## src/rtl/clock_divider_prog.sv

```systemverilog
// Programmable clock divider: square-wave or pulse output plus a period tick.
// Ratio and mode are shadowed and only reloaded at period boundaries, on restart or while idle.
module clock_divider_prog #(
   parameter int WIDTH = 16
) (
   input  logic             clk,
   input  logic             rst_n,
   input  logic             en,
   input  logic [WIDTH-1:0] div,
   input  logic             mode,
   input  logic             restart,
   output logic             clkout,
   output logic             tick
);

   logic [WIDTH-1:0] cnt_q,     cnt_d;
   logic [WIDTH-1:0] cur_div_q, cur_div_d;
   logic             cur_mode_q, cur_mode_d;
   logic             clkout_q,  clkout_d;
   logic             tick_q,    tick_d;

   logic [WIDTH-1:0] period;
   logic [WIDTH-1:0] half;
   logic             last_phase;

   // Ratios below 2 collapse to 2, so period-1 never underflows.
   assign period     = (cur_div_q < WIDTH'(2)) ? WIDTH'(2) : cur_div_q;
   assign half       = cur_mode_q ? WIDTH'(1) : (period >> 1);
   assign last_phase = (cnt_q == (period - WIDTH'(1)));

   always_comb begin
      cnt_d      = cnt_q;
      cur_div_d  = cur_div_q;
      cur_mode_d = cur_mode_q;
      clkout_d   = clkout_q;
      tick_d     = tick_q;

      if (!en) begin
         cnt_d      = '0;
         clkout_d   = 1'b0;
         tick_d     = 1'b0;
         cur_div_d  = div;
         cur_mode_d = mode;
      end else if (restart) begin
         // Phase 0 is emitted on this edge, so the counter resumes at 1.
         cnt_d      = WIDTH'(1);
         clkout_d   = 1'b1;
         tick_d     = 1'b1;
         cur_div_d  = div;
         cur_mode_d = mode;
      end else begin
         clkout_d = (cnt_q < half);
         tick_d   = (cnt_q == '0);
         if (last_phase) begin
            cnt_d      = '0;
            cur_div_d  = div;
            cur_mode_d = mode;
         end else begin
            cnt_d = cnt_q + WIDTH'(1);
         end
      end
   end

   always_ff @(posedge clk or negedge rst_n) begin
      if (!rst_n) begin
         cnt_q      <= '0;
         cur_div_q  <= '0;
         cur_mode_q <= 1'b0;
         clkout_q   <= 1'b0;
         tick_q     <= 1'b0;
      end else begin
         cnt_q      <= cnt_d;
         cur_div_q  <= cur_div_d;
         cur_mode_q <= cur_mode_d;
         clkout_q   <= clkout_d;
         tick_q     <= tick_d;
      end
   end

   assign clkout = clkout_q;
   assign tick   = tick_q;

endmodule

```

## config.mk

```make
export PLATFORM = ihp-sg13g2
export DESIGN_NAME = clock_divider_prog
export DESIGN_NICKNAME = d
export VERILOG_FILES = /design/src/rtl/clock_divider_prog.sv
export SDC_FILE = /design/constraint.sdc
export NUM_CORES = 1
export LEC_CHECK = 0
export BUFFER_PORTS_ARGS = -buffer_cell sg13g2_buf_2
export CAP_MARGIN = 20
export CORE_AREA = 18 18 104 107
export DETAILED_ROUTE_END_ITERATION = 6
export DIE_AREA = 0 0 122 125
export GPL_TIMING_DRIVEN = 1
export PLACE_DENSITY = 0.86
export SLEW_MARGIN = 20
export SYNTH_ARGS = -nofsm -noshare
export SYNTH_HDL_FRONTEND = slang
export SYNTH_SLANG_ARGS = --single-unit
export TNS_END_PERCENT = 5
```

## constraint.sdc

```tcl
create_clock -name clk -period 4.6 [get_ports clk]
set_input_delay 0.23 -clock clk [delete_from_list [all_inputs] [get_ports clk]]
set_output_delay 0.23 -clock clk [all_outputs]
set_load 0.005 [all_outputs]
```

Word level (Yosys, flattened, before mapping)
Cells that the tools add are included.

Input bits: 21. Register bits after elaboration: 35. Word-level logic and storage cells: 27.

Add/sub/neg operators: 2. Mux-type cells: 15. Reduce and logical (&&, ||, !) cells: 1. Equality and inequality tests: 2. $lt $le $gt $ge: 2.

Operators by type and width (count): 16-bit 2-to-1 mux (7); 16-bit by 1-bit adder with 16-bit output, second input constant (1); 16-bit equality test (1); 16-bit zero test (1); 16-bit by 15-bit < comparator with 1-bit output (1); 16-bit by 2-bit < comparator with 1-bit output, second input constant (1); 16-bit by 1-bit subtractor with 16-bit output, second input constant (1); 15-bit 2-to-1 mux (1); 1-bit 2-to-1 mux (7); 3-bit by 1-bit inequality test with 1-bit output, second input constant (1).

Depth between registers and ports, before layout
Gate-level depths: netlist of run 1.

Depth after elaboration: 7. Gate-level depth with buffers: 11. Depth with buffers taken out: 7.

Worst setup path after synthesis of run 1
Ideal clock, no wire load.

Kind: register to register. Start: reg cur_div_q[12]. End: reg cur_div_q[5]. Setup time: 0.122 ns. Cell stages (with the launch flop): 12. Setup slack: 2.940 ns. Arrival time: 1.537 ns. Cells stage by stage: dfrbpq_1 -> buf_8 -> nor4_2 -> and4_1 -> buf_2 -> o21ai_1 -> a221oi_1 -> nand4_1 -> o21ai_1 -> buf_8 -> buf_16 -> mux2_1.

Cells in the longest elaborated chain, start to end: 5.

RTL lines: start, declared (line 17) `logic [WIDTH-1:0] cur_div_q, cur_div_d;`; start signal, assigned (line 73) `cur_div_q <= cur_div_d;`; 16-bit by 2-bit < comparator with 1-bit output (line 27) `assign period = (cur_div_q < WIDTH'(2)) ? WIDTH'(2) : cur_div_q;`; 16-bit 2-to-1 mux (*) (line 27); 16-bit by 1-bit subtractor with 16-bit output (*) (line 29) `assign last_phase = (cnt_q == (period - WIDTH'(1)));`; 16-bit equality test (*) (line 29); 3-bit by 1-bit inequality test with 1-bit output (no line) (*).

Every way passes the cells marked *; elsewhere a longest branch is shown, timed or not. A chain may end at the register's enable or synchronous reset.

Final worst setup path of run 1
Start: reg cur_div_q[7]. End: reg cur_mode_q.

Cells in the longest elaborated chain, start to end: 5.

RTL lines: 16-bit by 2-bit < comparator with 1-bit output (line 27); 16-bit 2-to-1 mux (*) (line 27); 16-bit by 1-bit subtractor with 16-bit output (*) (line 29); 16-bit equality test (*) (line 29); 3-bit by 1-bit inequality test with 1-bit output (no line) (*); end signal, assigned (line 74) `cur_mode_q <= cur_mode_d;`; end, declared (line 18) `logic cur_mode_q, cur_mode_d;`.

Marked as above.

==> results of run 1 <==
[layout make-up]
type                            instances  area share (%)
Multi-Input combinational cell        234           52.63
Inverter                               18           1.999
Sequential cell                        35           34.97
Clock inverter                          5          0.5551
Clock buffer                            9           2.665
Timing Repair Buffer                   43           7.180
[flip-flops by register name, indices dropped and copies added (netlist names)]
name and count:
tick 1, cur_mode_q 1, clkout 1, cur_div_q 16
cnt_q 16
[report_power, final]
group          internal [mW]  switching, mW
registers              0.422         0.0151
logic                 0.0364         0.0385
clock network         0.0747         0.0686
[layout by cell type (no fill, tap or decap), types with 10 or more instances in the layout]
cell type,n
dfrbpq_1,35
nor2_1,29
o21ai_1,29
inv_1,23
buf_2,22
mux2_1,21
buf_1,21
xnor2_1,20
a21oi_1,17
nand2b_1,13
nand2_1,11
nand3_1,10
nand4_1,10
nor4_1,10
[synthesized netlist by cell type, types with 9 or more instances]
cell	count	area share, %
a21oi_1	17	3.3
buf_1	10	1.5
dfrbpq_1	35	37
inv_1	18	2.1
mux2_1	21	8.1
nand2_1	11	1.7
nand2b_1	13	2.5
nand3_1	10	1.9
nand4_1	10	2.3
nor2_1	29	4.5
nor2b_1	9	1.7
nor4_1	10	2.3
o21ai_1	29	5.6
xnor2_1	20	6.2
xor2_1	9	2.8
[per-stage QoR]
stage | utilization, % | std cells
floorplan | - | 309
global route | 66.00 | 344
finish | 66.00 | 344
CTS | 66.00 | 344
global placement | 63.87 | 330
detailed placement | 63.87 | 330
[cell families after synthesis]
logic type / count (synthesis) / share of synthesized area, %
AO/OA/AOI/OAI: 60 / 12.67
flip-flops: 35 / 36.52
AND/OR/NAND/NOR: 124 / 25.19
multiplexers: 21 / 8.115
buffers and inverters: 40 / 8.540
XOR/XNOR: 29 / 8.965
[how the worst max path moves through the flow]
| stage | start | end | slack, ns | cells after the start |
|---|---|---|---|---|
| finish | cur_div_q[7] | cur_mode_q | 1.85 | 10 |
| global route | cur_div_q[7] | cur_mode_q | 1.65 | 10 |
| CTS | cur_div_q[7] | cur_mode_q | 1.87 | 10 |
| detailed placement | cur_div_q[7] | cur_div_q[9] | 1.89 | 10 |
| global placement | cur_div_q[7] | cur_div_q[7] | 2.04 | 10 |
| floorplan | cur_div_q[12] | cur_div_q[5] | 2.94 | 11 |
[routing by layer]
layer	GRT usage, %	up-vias	part of all wire, %
Metal1	-	1176	-
Metal4	0.2101	2	8.1
Metal5	0	-	0.39
Metal2	22.15	1049	50
Metal3	12.04	126	42
==> results_dict.tcl, run 1 <==
set metrics [dict create \
    status "finished, final reports clean" \
    clk_path_buf_depth 2 \
    maxSlewViolCount 0 \
    worst_pin_slew_ns 0.4135 \
    critPathKind "flop to flop" \
    drv_fanout 0 \
    drive_gt1_share_pct 9.884 \
    multi_input_area_sq_um 2580 \
    dieArea_sq_um 15250 \
    area_growth_pct 4.405 \
    ios 23 \
    path_buf_inv 3 \
    hold_viol_final 0 \
    nets 362 \
    hold_class "input port to flop" \
    synth_nets 330 \
    cts_setup_buffers 0 \
    dieHeight_um 125 \
    drtPass1Iterations 4 \
    syn_avg_cell_area_sq_um 15.20 \
    worstPathRequired_ns 4.71 \
    leakagePower_nw 180.2 \
    cap_violations 0 \
    metal2_length_um 4217 \
    whs_endpoint "cur_div_q[8]" \
    grt-ovfl-total 0 \
    cts_made_buffers 9 \
    max_freq_mhz 364.0 \
    cp_top_family "simple AND/OR/NAND/NOR gates" \
    vias 2353 \
    vias_per_cell 6.840 \
    rows 23 \
    cts.reportedPaths.clkPinSlew_ns 0.04 \
    cts_resized 0 \
    setup_tns_ns 0 \
    rsz0062_at_grt "no" \
    cpMaxStageDelayCell "o21ai_1" \
    clock_sinks 35 \
    final_area_sq_um 4903 \
    fin_crit_ns 2.747 \
    rrSetupSlack_ns 1.85 \
    grt_max_degree 9 \
    final-seq-area_sq_um 1715 \
    max_stage_delay_ns 0.39 \
    antenna_found_initial 0 \
    h-tree-depth 3 \
    yosys.cell_types.count 31 \
    post_drt_wl_per_cell_um 24.76 \
    preCtsSetupSlack_ns 1.893 \
    place_area_sq_um 4745 \
    route.metal4.wl_um 687 \
    root_buffer "buf_4" \
    r2r-start "cur_div_q[7]" \
    initialDrtViolationCount 140 \
    cp-end-kind "flop" \
    worstPathCellList "nor3_1, nand4_1, o21ai_1, mux2_1, nand4_1, o21ai_1, buf_1, buf_1, buf_1, mux2_1" \
    hold_depth 2 \
    arrival_ns 2.85 \
    drc 0 \
    path_common_cell "buf_1" \
    fin_hold_ws_ns 0.1936 \
    power_mw 0.6558 \
    wl_metal3_um 3577 \
    grt_pass1_wl_um 14230 \
    hpwl_um 6645 \
    cts_hold_buf 0 \
    ys_warn_count 1 \
    grt_use_total_pct 8.349 \
    fp.dieW_um 122 \
    gp_congestion 0.4808 \
    yosysSeqAreaShare_pct 36.52 \
    ir_worst_vdd_uv 1069 \
    pwr_density_cell_nw_per_um2 133.8 \
    finalWirelength_um 8516 \
    grt_pass1_vias 2282 \
    rr_endpoint "cur_mode_q" \
    n_tap_cell 0 \
    worstSetupStartpointType "flop" \
    netlist_area_sq_um 4696 \
    rr_worst_depth 10 \
    ant_nets 0 \
    diodes 0 \
    max_slew_margin_pct 83.51 \
    cp_max_fo 8 \
    io_buffers 22 \
    worstHoldStart "div[8]" \
    synth_cells 309 \
    fill_cells 384 \
    initial_core_util_pct 63.21 \
    synth_ff_type "dfrbpq_1" \
    worst_slack_ns 1.853 \
    finalClockSkew_ns 0.002561 \
    ys_seq_elements 35 \
    setup_viol 0 \
    clk_latency_ns 0.22 \
    cts_tree "built" \
    finalCritPeriodShare_pct 59.72 \
    core_sq_um 7428 \
]
No activity file was read; power rests on OpenSTA's default activity.
==> run 2, diff against run 1 <==
--- a/config.mk
+++ b/config.mk
@@ -7,11 +7,11 @@
 export LEC_CHECK = 0
 export BUFFER_PORTS_ARGS = -buffer_cell sg13g2_buf_2
 export CAP_MARGIN = 20
-export CORE_AREA = 18 18 104 107
+export CORE_AREA = 18 18 112 115
 export DETAILED_ROUTE_END_ITERATION = 6
-export DIE_AREA = 0 0 122 125
+export DIE_AREA = 0 0 130 133
 export GPL_TIMING_DRIVEN = 1
-export PLACE_DENSITY = 0.86
+export PLACE_DENSITY = 0.77
 export SLEW_MARGIN = 20
 export SYNTH_ARGS = -nofsm -noshare
 export SYNTH_HDL_FRONTEND = slang
==> constraint.sdc (replaced) <==
create_clock -name clk -period 2.25 [get_ports clk]
set_input_delay 0.1125 -clock clk [delete_from_list [all_inputs] [get_ports clk]]
set_output_delay 0.1125 -clock clk [all_outputs]
set_load 0.005 [all_outputs]
==> run 2 against run 1 <==
Setup slack worse by 1.7 ns. Critical path depth is 2 lower. Count of clock-buffer cells in the layout stayed put. Fmax is 32% higher. Power is 110% higher. Sequential share of layout area is 0.47 points lower. Hold slack worse by 0.12 ns. Via count is 0.13% higher. Wire length is 4.0% higher. Critical endpoint is now cur_div_q[12]. Largest cell class unchanged. Highest routed layer unchanged.
==> results_dict.tcl, run 2 (synthesis gave the netlist of run 1 again) <==
set metrics [dict create \
    hpwl_um 6926 \
    ios 23 \
    power_mw 1.361 \
    rows 25 \
    rsz0062_at_grt "no" \
    cts_hold_buf 0 \
    critPathKind "flop to flop" \
    core_sq_um 8845 \
    clk_path_buf_depth 2 \
    n_tap_cell 0 \
    finalClockSkew_ns 0.01015 \
    grt_pass1_wl_um 14650 \
    cp_max_fo 8 \
    leakagePower_nw 262.0 \
    place_area_sq_um 4781 \
    status "finished, final reports clean" \
    cts.reportedPaths.clkPinSlew_ns 0.05 \
    max_freq_mhz 480.8 \
    drv_fanout 0 \
    root_buffer "buf_4" \
    vias 2356 \
    dieHeight_um 133 \
    worstPathRequired_ns 2.35 \
    grt-ovfl-total 0 \
    final-seq-area_sq_um 1715 \
    clock_sinks 35 \
    clk_latency_ns 0.23 \
    fin_crit_ns 2.080 \
    antenna_found_initial 0 \
    setup_tns_ns 0 \
    fill_cells 506 \
    gp_congestion 0.4949 \
    nets 369 \
    cpMaxStageDelayCell "dfrbpq_1" \
    grt_pass1_vias 2393 \
    finalCritPeriodShare_pct 92.43 \
    drive_gt1_share_pct 10.54 \
    cp-end-kind "flop" \
    initialDrtViolationCount 230 \
    drc 0 \
    vias_per_cell 6.712 \
    pwr_density_cell_nw_per_um2 273.9 \
    hold_viol_final 0 \
    setup_viol 0 \
    fp.dieW_um 130 \
    cap_violations 0 \
    multi_input_area_sq_um 2587 \
    worstSetupStartpointType "flop" \
    maxSlewViolCount 0 \
    finalWirelength_um 8860 \
    final_common_cell "dfrbpq_1" \
    final_area_sq_um 4970 \
    worst_pin_slew_ns 0.3558 \
    ir_worst_vdd_uv 1806 \
    route.metal4.wl_um 508 \
    area_growth_pct 5.835 \
    h-tree-depth 3 \
    grt_max_degree 9 \
    grt_use_total_pct 7.472 \
    hold_class "input port to flop" \
    cts_made_buffers 9 \
    max_stage_delay_ns 0.26 \
    arrival_ns 2.18 \
    drtPass1Iterations 4 \
    io_buffers 22 \
    initial_core_util_pct 53.09 \
    worstPathCellList "nor4_2, nand3_1, or3_1, a221oi_1, nand4_1, o21ai_1, buf_1, mux2_1" \
    diodes 0 \
    max_slew_margin_pct 85.81 \
    routed.top_layer "Metal5" \
    ant_nets 0 \
    layout_common_cells "dfrbpq_1, nor2_1, o21ai_1" \
    reg.largest.list "cnt_q: 16 flops, cur_div_q: 16 flops" \
    metal2_length_um 4533 \
    wl_metal3_um 3807 \
    post_drt_wl_per_cell_um 25.24 \
    dieArea_sq_um 17290 \
    cts_tree "built" \
]
==> run 2: stage by stage <==
step           cells  utilization [%]  hold slack (ns)  setup WS, ns
2_1_floorplan    309                -           0.2095        0.5904
3_3_place_gp     335            54.05           0.3012        0.2131
3_5_place_dp     335            54.05           0.3019       0.06508
4_1_cts          349            55.84          0.06237       0.03812
5_1_grt          351            56.18          0.04711       0.01575
6_report         351            56.18          0.07152        0.1703
==> run 2: power by group <==
part | internal (mW) | switching [mW]
combinational | 0.0763 | 0.0815
clock | 0.153 | 0.158
sequential | 0.863 | 0.0298
total | 1.09 | 0.269
==> run 2: worst paths after layout <==
check | startpoint | to | slack [ns] | cells past startpoint
worst max register to register | cur_div_q[13] | cur_div_q[12] | 0.17 | 8
worst max-delay path | cur_div_q[13] | cur_div_q[12] | 0.17 | 8
max in group asynchronous | rst_n | cur_div_q[12] | 1.67 | 3
min in group asynchronous | rst_n | cur_div_q[3] | 0.09 | 1
worst min register to register | cur_mode_q | cur_mode_q | 0.36 | 1
worst min-delay path | div[3] | cur_div_q[3] | 0.07 | 2
==> run 2: metal layers <==
metal | up-vias | track usage [%]
Metal1 | 1188 | -
Metal2 | 1070 | 19.94
Metal3 | 94 | 10.90
Metal4 | 4 | 0.4172
Metal5 | - | 0
==> run 2: cell type report <==
| class | instances | share of cell area, % |
|---|---|---|
| clock inverter | 5 | 0.5476 |
| sequential | 35 | 34.50 |
| clock buffer | 9 | 2.629 |
| multi-input combinational | 234 | 52.06 |
| inverter | 18 | 1.972 |
| timing repair buffer | 50 | 8.288 |
==> run 2: timing repair <==
| item | 4_1_cts | 5_1_grt |
|---|---|---|
| setup buffers | 0 | 2 |
| endpoints found under the setup margin | 0 | 32 |
| resized for setup | 0 | 2 |
==> run 2: worst max-delay path, delay by kind of cell, from the launching register on <==
family	cells	cell delay, ns
AND/OR/NAND/NOR	4	0.81
AO/OA/AOI/OAI	2	0.41
flip-flops	1	0.26
buffers and inverters	1	0.26
multiplexers	1	0.21
